`src/rtl/cpu_pkg.sv`:
```
// Shared CPU definitions: program address width, the PC type, and the
// return-address stack operation decode used by pc_call_stack.
package cpu_pkg;

  localparam int ADDR_W = 12;

  typedef logic [ADDR_W-1:0] pc_t;

  // Resolved stack operation for one cycle.
  typedef enum logic [2:0] {
    OP_HOLD     = 3'd0,
    OP_PUSH     = 3'd1,
    OP_POP      = 3'd2,
    OP_REPLACE  = 3'd3,
    OP_BAD_PUSH = 3'd4,
    OP_BAD_POP  = 3'd5
  } stack_op_e;

  // Maps raw push/pop requests plus stack status onto one operation.
  // push&pop on an empty stack degrades to a plain push (nothing to replace).
  function automatic stack_op_e decode_op(input logic push,
                                          input logic pop,
                                          input logic empty,
                                          input logic full);
    stack_op_e op;
    op = OP_HOLD;
    if (push && pop) begin
      op = empty ? OP_PUSH : OP_REPLACE;
    end else if (push) begin
      op = full ? OP_BAD_PUSH : OP_PUSH;
    end else if (pop) begin
      op = empty ? OP_BAD_POP : OP_POP;
    end
    return op;
  endfunction

endpackage

```
`src/rtl/pc_stack_mem.sv`:
```
// Return-address storage: DEPTH x ADDR_W register array with one synchronous
// write port and one asynchronous read port. Contents are never reset.
module pc_stack_mem #(
  parameter int ADDR_W = 12,
  parameter int DEPTH  = 8
) (
  input  logic                     clk,
  input  logic                     we,
  input  logic [$clog2(DEPTH)-1:0] waddr,
  input  logic [ADDR_W-1:0]        wdata,
  input  logic [$clog2(DEPTH)-1:0] raddr,
  output logic [ADDR_W-1:0]        rdata
);

  logic [ADDR_W-1:0] mem_q [DEPTH];

  // Write port: one entry updated per clock when enabled.
  always_ff @(posedge clk) begin
    if (we) begin
      mem_q[waddr] <= wdata;
    end
  end

  // Read port is combinational so RET sees the top entry in the same cycle.
  assign rdata = mem_q[raddr];

endmodule

```
`src/rtl/pc_call_stack.sv`:
```
// Hardware return-address stack feeding the RET leg of the next-PC mux.
// CALL pushes push_addr, RET pops; top_addr is the current top (0 when empty).
// Build option: define PC_STACK_STICKY_ERR_EN to make err a sticky flag held
// until rst; otherwise err is a combinational pulse in the illegal cycle.
module pc_call_stack
  import cpu_pkg::*;
#(
  parameter int ADDR_W = cpu_pkg::ADDR_W,
  parameter int DEPTH  = 8
) (
  input  logic                     clk,
  input  logic                     rst,
  input  logic                     push,
  input  logic                     pop,
  input  logic [ADDR_W-1:0]        push_addr,
  output logic [ADDR_W-1:0]        top_addr,
  output logic [$clog2(DEPTH):0]   count,
  output logic                     empty,
  output logic                     full,
  output logic                     err
);

  localparam int PTR_W = $clog2(DEPTH);
  localparam int CNT_W = PTR_W + 1;

  logic [CNT_W-1:0]  count_q;
  logic [CNT_W-1:0]  count_d;
  logic [CNT_W-1:0]  count_m1;
  logic              mem_we;
  logic [PTR_W-1:0]  mem_waddr;
  logic [PTR_W-1:0]  mem_raddr;
  logic [ADDR_W-1:0] mem_rdata;
  logic              illegal;
  stack_op_e         op;

  assign empty    = (count_q == '0);
  assign full     = (count_q == CNT_W'(DEPTH));
  assign count    = count_q;
  assign count_m1 = count_q - CNT_W'(1);

  // Top entry sits at count-1; the pointer never wraps, so slicing is safe
  // whenever count is non-zero, and the empty case is forced to zero below.
  assign mem_raddr = count_m1[PTR_W-1:0];
  assign top_addr  = empty ? '0 : mem_rdata;

  // Control decode: next count, storage write, and illegal-op detect.
  // rst overrides any request, so it suppresses writes and errors too.
  always_comb begin
    count_d   = count_q;
    mem_we    = 1'b0;
    mem_waddr = count_q[PTR_W-1:0];
    illegal   = 1'b0;
    op        = decode_op(push, pop, empty, full);
    if (!rst) begin
      unique case (op)
        OP_PUSH: begin
          mem_we    = 1'b1;
          mem_waddr = count_q[PTR_W-1:0];
          count_d   = count_q + CNT_W'(1);
        end
        OP_POP: begin
          count_d = count_m1;
        end
        OP_REPLACE: begin
          mem_we    = 1'b1;
          mem_waddr = count_m1[PTR_W-1:0];
        end
        OP_BAD_PUSH, OP_BAD_POP: begin
          illegal = 1'b1;
        end
        default: begin
          count_d = count_q;
        end
      endcase
    end
  end

  // Stack pointer register.
  always_ff @(posedge clk) begin
    if (rst) begin
      count_q <= '0;
    end else begin
      count_q <= count_d;
    end
  end

  pc_stack_mem #(
    .ADDR_W (ADDR_W),
    .DEPTH  (DEPTH)
  ) u_mem (
    .clk   (clk),
    .we    (mem_we),
    .waddr (mem_waddr),
    .wdata (push_addr),
    .raddr (mem_raddr),
    .rdata (mem_rdata)
  );

`ifdef PC_STACK_STICKY_ERR_EN
  logic err_q;
  logic err_d;

  // Sticky error: set by any illegal operation, cleared only by rst.
  always_comb begin
    err_d = err_q | illegal;
  end

  // Error flag register.
  always_ff @(posedge clk) begin
    if (rst) begin
      err_q <= 1'b0;
    end else begin
      err_q <= err_d;
    end
  end

  assign err = err_q;
`else
  assign err = illegal;
`endif

endmodule

```
`config.mk`:
```
export PLATFORM = ihp-sg13g2
export DESIGN_NAME = pc_call_stack
export DESIGN_NICKNAME = d
export VERILOG_FILES = /design/src/rtl/cpu_pkg.sv /design/src/rtl/pc_stack_mem.sv /design/src/rtl/pc_call_stack.sv
export SDC_FILE = /design/constraint.sdc
export NUM_CORES = 1
export LEC_CHECK = 0
export BUFFER_PORTS_ARGS = -buffer_cell sg13g2_buf_2
export CORE_AREA = 20 20 155 158
export DETAILED_ROUTE_END_ITERATION = 10
export DIE_AREA = 0 0 175 178
export PLACE_DENSITY_LB_ADDON = 0.2
export SLEW_MARGIN = 20
export SYNTH_ARGS = -nofsm -noshare
export SYNTH_HDL_FRONTEND = slang
export SYNTH_HIERARCHICAL = 1
export SYNTH_SLANG_ARGS = --single-unit
```
`constraint.sdc`:
```
create_clock -name clk -period 2.05 [get_ports clk]
set_input_delay 0.41 -clock clk [delete_from_list [all_inputs] [get_ports clk]]
set_output_delay 0.41 -clock clk [all_outputs]
set_load 0.02 [all_outputs]
```
`ihp-sg13g2_excerpts/config.mk`:
```
# Some lines of ihp-sg13g2/config.mk
# The design's config.mk overrides what is set with ?=.
export DONT_USE_CELLS += \
sg13g2_lgcp_1 \
sg13g2_sighold \
sg13g2_slgcp_1 \
sg13g2_dfrbp_2
export IO_PLACER_V ?= Metal2
export IO_PLACER_H ?= Metal3
export CORE_MARGIN ?= 17.5
export PLACE_DENSITY ?= 0.65
export MIN_ROUTING_LAYER    ?= Metal2
export MAX_ROUTING_LAYER    ?= Metal5
```
`ihp-sg13g2_excerpts/tech.lef`:
```
# Some lines of ihp-sg13g2/lef/sg13g2_tech.lef
LAYER Metal1
  TYPE ROUTING ;
  DIRECTION HORIZONTAL ;
  PITCH 0.42 ;
  WIDTH 0.16 ;
END Metal1
LAYER Metal2
  TYPE ROUTING ;
  DIRECTION VERTICAL ;
  PITCH 0.48 ;
  WIDTH 0.20 ;
END Metal2
LAYER Metal3
  TYPE ROUTING ;
  DIRECTION HORIZONTAL ;
  PITCH 0.42 ;
  WIDTH 0.20 ;
END Metal3
LAYER Metal4
  TYPE ROUTING ;
  DIRECTION VERTICAL ;
  PITCH 0.48 ;
  WIDTH 0.20 ;
END Metal4
LAYER Metal5
  TYPE ROUTING ;
  DIRECTION HORIZONTAL ;
  PITCH 0.42 ;
  WIDTH 0.20 ;
END Metal5
# Some lines of ihp-sg13g2/lef/sg13g2_stdcell.lef
SITE CoreSite
  CLASS CORE ;
  SIZE 0.48 BY 3.78 ;
END CoreSite
```
`ihp-sg13g2_excerpts/setRC.tcl`:
```
# Some lines of ihp-sg13g2/setRC.tcl
# Resistance in kohm and capacitance in pF, per um of wire. Final timing uses extracted values instead.
set_layer_rc -layer Metal2 -resistance 2.53519E-03 -capacitance 1.69121E-04
set_layer_rc -layer Metal3 -resistance 1.54329E-03 -capacitance 1.82832E-04
set_layer_rc -layer Metal4 -resistance 6.31424E-04 -capacitance 1.66454E-04
set_layer_rc -layer Metal5 -resistance 6.84051E-04 -capacitance 8.57431E-05
set_wire_rc -signal -resistance 2.07259E-03 -capacitance 1.73072E-04
set_wire_rc -clock -resistance 2.48603E-03 -capacitance 1.44812E-04
```
`ihp-sg13g2_excerpts/cells.lib`:
```
/* An excerpt, not the whole library; the values are those that the flow read. Cells: for some kinds
   of gate, the type with the most total area after synthesis (run 1). Some cells of the worst setup
   path after layout (run 1) are included. Delay tables are given for some arcs of that path, cut to
   the rows and columns near its slews and loads. Of an arc's conditions, only those that set its
   delay on the path are kept. Everything else is left out. */
/* ihp-sg13g2/lib/sg13g2_stdcell_typ_1p20V_25C.lib */
library (sg13g2_stdcell_typ_1p20V_25C) {
  delay_model : table_lookup;
  capacitive_load_unit (1,pf);
  leakage_power_unit : "1pW";
  time_unit : "1ns";
  voltage_unit : "1V";
  nom_temperature : 25;
  nom_voltage : 1.2;
  operating_conditions (sg13g2_stdcell_typ_1p20V_25C) {
    process : 1;
    temperature : 25;
    voltage : 1.2;
  }
  lu_table_template (TIMING_DELAY_7x7ds1) {
    variable_1 : input_net_transition;
    variable_2 : total_output_net_capacitance;
  }
  cell (sg13g2_a21oi_1) {
    area : 9.072;
    cell_leakage_power : 114.477;
    pin (Y) {
      direction : "output";
      function : "!((A1*A2)+B1)";
      max_capacitance : 0.3;
    }
    pin (A1) {
      direction : "input";
      capacitance : 0.00301392;
      rise_capacitance : 0.00298592;
      fall_capacitance : 0.00304192;
    }
    pin (A2) {
      direction : "input";
      capacitance : 0.00304949;
      rise_capacitance : 0.00309582;
      fall_capacitance : 0.00300316;
    }
    pin (B1) {
      direction : "input";
      capacitance : 0.00287829;
      rise_capacitance : 0.0029488;
      fall_capacitance : 0.00280779;
    }
  }
  cell (sg13g2_buf_2) {
    area : 9.072;
    pin (X) {
      direction : "output";
      function : "A";
      max_capacitance : 0.6;
      timing () {
        related_pin : "A";
        timing_sense : positive_unate;
        timing_type : combinational;
        cell_fall (TIMING_DELAY_7x7ds1) {
          index_1 ("0.0186, 0.0966");
          index_2 ("0.001, 0.0468");
          values ( \
            "0.0610477, 0.122568", \
            "0.0973287, 0.160149" \
          );
        }
      }
    }
    pin (A) {
      direction : "input";
      capacitance : 0.00261926;
      rise_capacitance : 0.002663;
      fall_capacitance : 0.00257552;
    }
  }
  cell (sg13g2_buf_8) {
    area : 23.5872;
    cell_leakage_power : 692.69;
    pin (X) {
      direction : "output";
      function : "A";
      max_capacitance : 2.4;
    }
    pin (A) {
      direction : "input";
      capacitance : 0.00856578;
      rise_capacitance : 0.00870885;
      fall_capacitance : 0.00842272;
    }
  }
  cell (sg13g2_dfrbpq_1) {
    area : 48.9888;
    cell_leakage_power : 510.516;
    pin (Q) {
      direction : "output";
      function : "IQ";
      max_capacitance : 0.3;
    }
    pin (CLK) {
      direction : "input";
      capacitance : 0.00276968;
      rise_capacitance : 0.00296935;
      fall_capacitance : 0.00253673;
    }
    pin (D) {
      direction : "input";
      capacitance : 0.00141962;
      rise_capacitance : 0.00140953;
      fall_capacitance : 0.00142972;
    }
    pin (RESET_B) {
      direction : "input";
      capacitance : 0.00508666;
      rise_capacitance : 0.00509659;
      fall_capacitance : 0.00507838;
    }
    ff (IQ,IQN) {
      clear : "RESET_B'";
      clocked_on : "CLK";
      next_state : "D";
    }
  }
  cell (sg13g2_mux2_1) {
    area : 18.144;
    cell_leakage_power : 246.339;
    pin (X) {
      direction : "output";
      function : "(!S*A0)+(S*A1)";
      max_capacitance : 0.3;
      timing () {
        related_pin : "A0";
        timing_sense : positive_unate;
        timing_type : combinational;
        cell_fall (TIMING_DELAY_7x7ds1) {
          index_1 ("0.0186, 0.0966");
          index_2 ("0.001, 0.0234, 0.039");
          values ( \
            "0.0971854, 0.171616, 0.209093", \
            "0.128783, 0.204304, 0.241968" \
          );
        }
      }
    }
    pin (A0) {
      direction : "input";
      capacitance : 0.00278055;
      rise_capacitance : 0.00282301;
      fall_capacitance : 0.00273808;
    }
    pin (A1) {
      direction : "input";
      capacitance : 0.00288461;
      rise_capacitance : 0.0029269;
      fall_capacitance : 0.00284232;
    }
    pin (S) {
      direction : "input";
      capacitance : 0.00505031;
      rise_capacitance : 0.00509659;
      fall_capacitance : 0.00500403;
    }
  }
  cell (sg13g2_nor2_2) {
    area : 10.8864;
    pin (Y) {
      direction : "output";
      function : "!(A+B)";
      max_capacitance : 0.3;
      timing () {
        related_pin : "A";
        timing_sense : negative_unate;
        timing_type : combinational;
        cell_rise (TIMING_DELAY_7x7ds1) {
          index_1 ("0.0186, 0.0966");
          index_2 ("0.001, 0.0234");
          values ( \
            "0.0393946, 0.106203", \
            "0.0627281, 0.136898" \
          );
        }
      }
    }
    pin (A) {
      direction : "input";
      capacitance : 0.00580332;
      rise_capacitance : 0.0057576;
      fall_capacitance : 0.00584904;
    }
    pin (B) {
      direction : "input";
      capacitance : 0.00560432;
      rise_capacitance : 0.00575112;
      fall_capacitance : 0.00545751;
    }
  }
  cell (sg13g2_nor2b_1) {
    area : 9.072;
    cell_leakage_power : 130.258;
    pin (Y) {
      direction : "output";
      function : "!(A+!B_N)";
      max_capacitance : 0.3;
    }
    pin (A) {
      direction : "input";
      capacitance : 0.00292348;
      rise_capacitance : 0.00299738;
      fall_capacitance : 0.00284958;
    }
    pin (B_N) {
      direction : "input";
      capacitance : 0.00226593;
      rise_capacitance : 0.00229613;
      fall_capacitance : 0.00223574;
    }
  }
  cell (sg13g2_xor2_1) {
    area : 14.5152;
    pin (X) {
      direction : "output";
      function : "(A^B)";
      max_capacitance : 0.3;
      timing () {
        related_pin : "B";
        timing_sense : positive_unate;
        timing_type : combinational;
        when : "!A";
        cell_rise (TIMING_DELAY_7x7ds1) {
          index_1 ("0.0186, 0.0966");
          index_2 ("0.001, 0.0234");
          values ( \
            "0.0748588, 0.203347", \
            "0.106176, 0.236836" \
          );
        }
      }
    }
    pin (A) {
      direction : "input";
      capacitance : 0.00574527;
      rise_capacitance : 0.00581365;
      fall_capacitance : 0.00567688;
    }
    pin (B) {
      direction : "input";
      capacitance : 0.00513561;
      rise_capacitance : 0.00521677;
      fall_capacitance : 0.00505445;
    }
  }
}
```
# --- The excerpt's cells in the synthesized netlist (run 1) ---
synth_cell_usage:
  columns: ["cell", "count", "area_um2"]
  rows:
  - ["dfrbpq_1", 100, 4898.9]
  - ["mux2_1", 110, 1995.8]
  - ["buf_8", 7, 165.1]
  - ["nor2b_1", 12, 108.9]
  - ["nor2_2", 6, 65.3]
  - ["buf_2", 6, 54.4]
  - ["a21oi_1", 5, 45.4]
  - ["xor2_1", 3, 43.5]
  - ["other types (26)", 82, 1545.9]
  - ["total", 331, 8923.2]

# --- Cell delays on the worst setup path of the routed design (run 1) ---
# With extracted wires. A load is pins plus wire; the timer also models wire resistance, so a delay can differ from the table's value at that load.
layout_path_start:
  path_type: "register to output"
  launch_clock_arrival_ns: 0.3384
layout_path_arcs:
  columns: ["cell", "arc", "edges", "input_wire_delay_ns", "in_slew_ns", "fanout", "load_cap_pF", "arc_delay_ns", "t_out_ns"]
  rows:
  - ["dfrbpq_2", "CLK -> Q", "rise -> fall", 0.0000, 0.0362, 5, 0.0230, 0.2051, 0.5434]
  - ["nor2_2", "A -> Y", "fall -> rise", 0.0003, 0.0477, 2, 0.0120, 0.0822, 0.6260]
  - ["xor2_1", "B -> X", "rise -> rise", 0.0001, 0.0670, 1, 0.0103, 0.1484, 0.7744]
  - ["buf_8", "A -> X", "rise -> rise", 0.0001, 0.1126, 6, 0.0453, 0.1163, 0.8908]
  - ["buf_2", "A -> X", "rise -> rise", 0.0007, 0.0383, 2, 0.0244, 0.1014, 0.9928]
  - ["mux4_1", "S0 -> X", "rise -> fall", 0.0001, 0.0595, 1, 0.0053, 0.2312, 1.2241]
  - ["mux2_1", "A0 -> X", "fall -> fall", 0.0001, 0.0443, 1, 0.0028, 0.1135, 1.3377]
  - ["nor2b_1", "B_N -> Y", "fall -> fall", 0.0000, 0.0347, 1, 0.0099, 0.0873, 1.4250]
  - ["buf_2", "A -> X", "fall -> fall", 0.0002, 0.0660, 1, 0.0242, 0.1144, 1.5396]
layout_capture:
  arrival_time_ns: 1.5400
  t_required_ns: 1.6400
  slack_ns: 0.1000

==> results of run 1 <==
[metal layers]
metal | up-vias | track usage, % | part of all wire [%]
Metal5 | - | 0 | 0
Metal4 | 0 | 0 | 1.5
Metal3 | 18 | 11.19 | 46
Metal2 | 1317 | 15.44 | 52
Metal1 | 1561 | - | -
[synth_stat cells (2+ instances only)]
cell type,instances
buf_8,7
nor2_1,11
buf_4,5
nor3_1,3
nand2b_1,5
and2_1,2
inv_1,3
a221oi_1,2
xor2_1,3
nor2b_1,12
dfrbpq_1,100
mux4_1,24
tiehi,2
a21oi_1,5
a21o_1,3
buf_2,6
nand2b_2,2
o21ai_1,4
mux2_1,110
nand2_1,2
nor2_2,6
or2_1,2
[per-stage QoR]
stage	power, mW	area [um^2]	setup WS, ns	hold slack [ns]
after floorplan	4.563	9634	0.4428	0.2985
after global placement	4.799	9952	0.2143	0.3082
after CTS	5.940	10470	0.01334	0.2462
after global routing	6.148	10510	-0.01733	0.2345
final	5.919	10510	0.1000	0.2557
after detailed placement	4.821	9952	0.2187	0.3094
[worst paths after layout]
check                                            startpoint                          end  slack [ns]
worst min-delay path                                    rst        count[1]$_SDFFE_PP0P_        0.26
worst min register to register  u_mem/mem_q[6][8]$_DFFE_PP_  u_mem/mem_q[6][8]$_DFFE_PP_        0.32
worst max register to register        count[0]$_SDFFE_PP0P_  u_mem/mem_q[1][3]$_DFFE_PP_        0.26
worst max-delay path                  count[0]$_SDFFE_PP0P_                  top_addr[1]        0.10
[cell families after synthesis]
kind of cell	share of synthesized area, %
other cells	0.1627
flops	54.90
mux	32.84
compound gates	1.667
simple gates	5.734
xor+xnor	0.6507
buf+inv	4.046
[timing repair]
| item | in CTS | in global routing |
|---|---|---|
| pin swaps | 1 | 0 |
| setup buffers | 1 | 2 |
| setup endpoints to repair | 12 | 12 |
| resized for setup | 11 | 8 |
[registers in the layout (all words and copies together), names as in the netlist]
register,cells
u_mem/mem_q,96
count,4
[worst reg2reg max path, stage delays in order (launching register included)]
cell and delay, ns:
dfrbpq_2 0.21, buf_2 0.11, nor4_2 0.21, buf_1 0.21, nor2_1 0.07, nor2_1 0.07, nor2_1 0.10, nor2_2 0.09
nand2b_1 0.27, buf_8 0.18, mux2_1 0.14
[area by class of cell]
cell class,count,area [um^2],area share [%]
Sequential cell,100,4903,46.63
Multi-Input combinational cell,206,3652,34.74
Timing Repair Buffer,69,760.2,7.230
Tie cell,100,725.8,6.903
Clock buffer,17,391.9,3.727
Clock inverter,12,65.32,0.6212
Inverter,3,16.33,0.1553
[power groups by stage]
stage          Sequential [mW]  Clock (mW)  Combinational [mW]
2_1_floorplan             3.57           0               0.989
3_3_place_gp              3.64           0                1.16
3_5_place_dp              3.65           0                1.17
4_1_cts                   3.62        1.11                1.21
5_1_grt                   3.66        1.18                1.30
6_report                  3.62        1.09                1.22
==> run metrics, run 1 <==
Post-Layout Cell Count 507; Top delay family on crit path multiplexers; CTS H-tree depth 4; measured slew at the worst slew-check pin 0.3130 ns; Peak VDD IR 0.004422 V; Buf+Inv Stages, Crit Path 3; die width 175 um; final wirelength 14,480 um; die height 178 um; Detail Route Antenna Nets 0; fraction of layout cells with a size suffix above 1 17.55%; CP max stage cell mux4_1; Final Hold Viols 0; Slew HR 87.52%; status finished, violations left; initial antenna violation count 0; Worst setup EP type output port; DR WL Metal3 6722 um; full die area 31,150 um^2; PwrDens 562.9 nW/um^2; worst min-delay path category input pin to flip-flop; CP peak stage delay 0.23 ns; Logic pwr share 20.5%; Worst path depth 8; number of global-route vias before repair 3,271; post-route clock period utilization 95.12%; 1st-iter DRT viols 116; P_sw 1.085 mW; Initial Util 50.18%; crit path cell chain nor2_2 > xor2_1 > buf_8 > buf_2 > mux4_1 > mux2_1 > nor2b_1 > buf_2; fmax 0.5128 GHz; Final Util 59.13%; most common cell after layout, fill and taps aside mux2_1; DRC Markers 0; vias post-DR 2,896; Crit path top cell by count buf_2; fillers 907; core area 17,780 um^2; Metal4 Wirelength 213 um; Sw Share 18.33%; Post-CTS Hold Fix Bufs 0; Metal2 WL 7544 um; wire per inst 28.56 um; CP Data Required Time 1.64 ns; Yosys Warn Count 4; failing checks fanout limit; hold path depth 2; total grt overflow 0; Pleak 515.2 nW; Tmin final 1.950 ns; Fin Clk Skew 0.002851 ns; Root Driver buf_4; largest cells by area after synthesis dfrbpq_1 (55%), mux2_1 (22%), mux4_1 (10%), buf_8 (1.9%), nor2b_1 (1.2%); Area Overhead vs Synth 17.83%; CP Class flip-flop to output port; Reg clk slew, reported paths 0.04 ns; Reg2Reg Depth 10; TAP cells 0; via/cell ratio 5.712; gpl congestion 0.4791; post-synthesis sequential area ratio 54.90%; Reg power frac 61.1%; Setup Viol. Count Final 0; Core Rows 35; setup TNS 0 ns; Netlist Area Pre-Place 8923 um^2; Top FF cell, synth dfrbpq_1; Ant. Diodes 0; worst skew pair latency 0.34 ns; FF+latch count, synth 100; top cell type's share of synthesized area 54.90%; Int Power 4.833 mW; Final #Nets 513; pin count of the biggest net entering global routing 17; Max Transition Viols Final 0; clock share of power 18.4%; io pins 35; detailed placement HPWL 10,390 um; Mapped Avg Cell Area 26.96 um^2; IO Port Bufs 34; max-fanout violation count 1; crit start category flip-flop; cell count after placement 475; synthesized instance count 331; most frequent cells in the layout mux2_1 (110), tiehi (100), dfrbpq_1 (98), buf_2 (42), buf_8 (25); critical path peak fanout 6; global-route usage over all layers 6.532%; Num CTS Buffers 17; CTS Sinks 100; Arrival @ worst endpoint 1.54 ns; Clock Tree Buf Depth 2; cell taking the most area after synthesis dfrbpq_1; DR pass1 iterations 4; Max Cap Violations 0; CTS tree done; first-pass GRT wire length 22,400 um; post-synth cell types 34
Power figures use the tool's default switching activity.
==> run 2, diff against run 1 <==
--- a/config.mk
+++ b/config.mk
@@ -6,9 +6,9 @@
 export NUM_CORES = 1
 export LEC_CHECK = 0
 export BUFFER_PORTS_ARGS = -buffer_cell sg13g2_buf_2
-export CORE_AREA = 20 20 155 158
+export CORE_AREA = 17 17 152 155
 export DETAILED_ROUTE_END_ITERATION = 10
-export DIE_AREA = 0 0 175 178
+export DIE_AREA = 0 0 169 172
 export PLACE_DENSITY_LB_ADDON = 0.2
 export SLEW_MARGIN = 20
 export SYNTH_ARGS = -nofsm -noshare
==> run metrics, run 2 (same netlist as run 1, synthesis figures left out) <==
Final Util 57.89% (was 59.13%); Crit path top cell by count buf_2 (unchanged); reg2reg start count[0]$_SDFFE_PP0P_ (unchanged); Metal2 WL 7279 um (was 7544 um); fillers 921 (was 907); initial antenna violation count 0 (unchanged); CP Class flip-flop to output port (unchanged); TAP cells 0 (unchanged); hold path depth 2 (unchanged); gpl congestion 0.4535 (was 0.4791); most frequent cells in the layout mux2_1 (110), tiehi (100), dfrbpq_1 (97), buf_2 (40), buf_1 (26) (was mux2_1 (110), tiehi (100), dfrbpq_1 (98), buf_2 (42), buf_8 (25)); Worst Hold Path EP count[1]$_SDFFE_PP0P_ (unchanged); final wirelength 14,300 um (was 14,480 um); Root Driver buf_4 (unchanged); io pins 35 (unchanged); Clock Tree Buf Depth 2 (unchanged); Metal4 Wirelength 472 um (was 213 um); most common cell after layout, fill and taps aside mux2_1 (unchanged); fraction of layout cells with a size suffix above 1 17.18% (was 17.55%); worst skew pair latency 0.33 ns (was 0.34 ns); Core Rows 36 (was 35); max-fanout violation count 1 (unchanged); Critical Path Start count[1]$_SDFFE_PP0P_ (was count[0]$_SDFFE_PP0P_); post-route clock period utilization 93.95% (was 95.12%); crit path cell chain nor2_2 > xor2_1 > buf_8 > buf_2 > mux4_1 > mux2_1 > nor2b_1 > buf_2 (unchanged); Final #Nets 524 (was 513); Arrival @ worst endpoint 1.52 ns (was 1.54 ns); die width 169 um (was 175 um); Int Power 4.865 mW (was 4.833 mW); clock share of power 18.3% (was 18.4%); CTS tree done (unchanged); vias post-DR 2,932 (was 2,896); Area Overhead vs Synth 18.65% (was 17.83%); crit start category flip-flop (unchanged); total grt overflow 0 (unchanged); R2R Path End u_mem/mem_q[3][9]$_DFFE_PP_ (was u_mem/mem_q[1][3]$_DFFE_PP_); Top delay family on crit path multiplexers (unchanged); CTS H-tree depth 4 (unchanged); Initial Util 48.79% (was 50.18%); PwrDens 562.8 nW/um^2 (was 562.9 nW/um^2); Num CTS Buffers 17 (unchanged); Reg clk slew, reported paths 0.04 ns (about the same); measured slew at the worst slew-check pin 0.2935 ns (was 0.3130 ns); core area 18,290 um^2 (was 17,780 um^2); via/cell ratio 5.660 (was 5.712); full die area 29,070 um^2 (was 31,150 um^2); design area 10,590 um^2 (was 10,510 um^2); Logic pwr share 21.1% (was 20.5%); Pleak 549.6 nW (was 515.2 nW); Peak VDD IR 0.003704 V (was 0.004422 V); CP max stage cell mux4_1 (unchanged); Setup Viol. Count Final 0 (unchanged); Final Hold Viols 0 (unchanged); IO Port Bufs 34 (unchanged); Reg power frac 60.6% (was 61.1%); failing checks fanout limit (unchanged); internal reg-to-reg setup slack 0.33 ns (was 0.26 ns); fmax 0.5192 GHz (was 0.5128 GHz); die height 172 um (was 178 um); Max Cap Violations 0 (unchanged); wire per inst 27.60 um (was 28.56 um); DR pass1 iterations 4 (unchanged); Sw Share 18.34% (was 18.33%); Reg2Reg Depth 10 (unchanged); DR WL Metal3 6544 um (was 6722 um); Multi-input gate area 3656 um^2 (was 3652 um^2); P_sw 1.093 mW (was 1.085 mW); pin count of the biggest net entering global routing 17 (unchanged); CP peak stage delay 0.24 ns (was 0.23 ns); number of global-route vias before repair 3,219 (was 3,271); worst min-delay path category input pin to flip-flop (unchanged); Fin Clk Skew 0.004722 ns (was 0.002851 ns); first-pass GRT wire length 22,560 um (was 22,400 um); Post-CTS Hold Fix Bufs 0 (unchanged); detailed placement HPWL 10,450 um (was 10,390 um); DRC Markers 0 (unchanged); status finished, violations left (unchanged); FF+latch area 4904 um^2 (was 4903 um^2); Buf+Inv Stages, Crit Path 3 (unchanged); hold path start rst (unchanged); Worst setup EP type output port (unchanged); Slew HR 88.30% (was 87.52%); 1st-iter DRT viols 124 (was 116); Max Transition Viols Final 0 (unchanged); CP Data Required Time 1.64 ns (about the same); critical path peak fanout 8 (was 6); CTS Sinks 100 (unchanged); number of flip-flops in the largest register 96 (unchanged); Top reg by flops u_mem/mem_q (unchanged); Detail Route Antenna Nets 0 (unchanged); global-route usage over all layers 7.088% (was 6.532%); Ant. Diodes 0 (unchanged); Area after DPL 9912 um^2 (was 9952 um^2); highest routing layer actually used Metal4 (unchanged); Tmin final 1.926 ns (was 1.950 ns)
==> run 2: worst max-delay path by stage <==
stage | end | slack, ns | depth (start not counted)
finish | top_addr[2] | 0.12 | 8
global route | top_addr[2] | -0.01 | 8
CTS | top_addr[10] | 0.00006 | 8
detailed placement | top_addr[6] | 0.16 | 8
global placement | top_addr[6] | 0.18 | 8
floorplan | top_addr[0] | 0.44 | 7
==> run 2: what timing repair did <==
| item | 4_1_cts | 5_1_grt |
|---|---|---|
| endpoints found under the hold margin | 0 | 0 |
| pin swaps | 0 | 3 |
| setup buffers | 0 | 14 |
| gates resized for setup | 9 | 12 |
| endpoints found under the setup margin | 11 | 13 |
==> run 2: metal layers <==
metal,vias to the layer above,track usage [%]
Metal1,1577,-
Metal2,1315,17.67
Metal3,40,11.45
Metal4,0,0
Metal5,-,0
==> run 2: through the flow <==
stage	total power, mW	instances	setup slack [ns]	TNS [ns]	hold slack, ns
after floorplan	4.563	429	0.4428	0	0.2985
after global placement	4.807	475	0.1830	0	0.3083
after detailed placement	4.829	475	0.1638	0	0.3108
after CTS	5.947	504	0.00005740	0	0.2457
after global routing	6.209	518	-0.01325	-0.03154	0.2392
final	5.959	518	0.1240	0	0.2654
==> run 2: layout make-up <==
| type | instances | area share, % |
|---|---|---|
| inverters | 3 | 0.1542 |
| clock inverters | 12 | 0.6170 |
| tie cells | 100 | 6.855 |
| flip-flops and latches | 100 | 46.32 |
| multi-input cells | 206 | 34.53 |
| clock buffers | 17 | 3.702 |
| repair buffers | 80 | 7.815 |
==> run 2: worst register-to-register path: cells and delay by family (launching register included) <==
family                 cells  stage delay [ns]
AND/OR/NAND/NOR            6             0.68
buffers and inverters      3             0.54
multiplexers               1             0.20
flip-flops                 1             0.19
==> run 2: power groups by stage <==
stage	sequential, mW	clock, mW	combinational [mW]
after CTS	3.61	1.12	1.21
after floorplan	3.57	0	0.989
after global routing	3.65	1.20	1.35
final	3.61	1.09	1.26
after detailed placement	3.65	0	1.18
after global placement	3.64	0	1.17
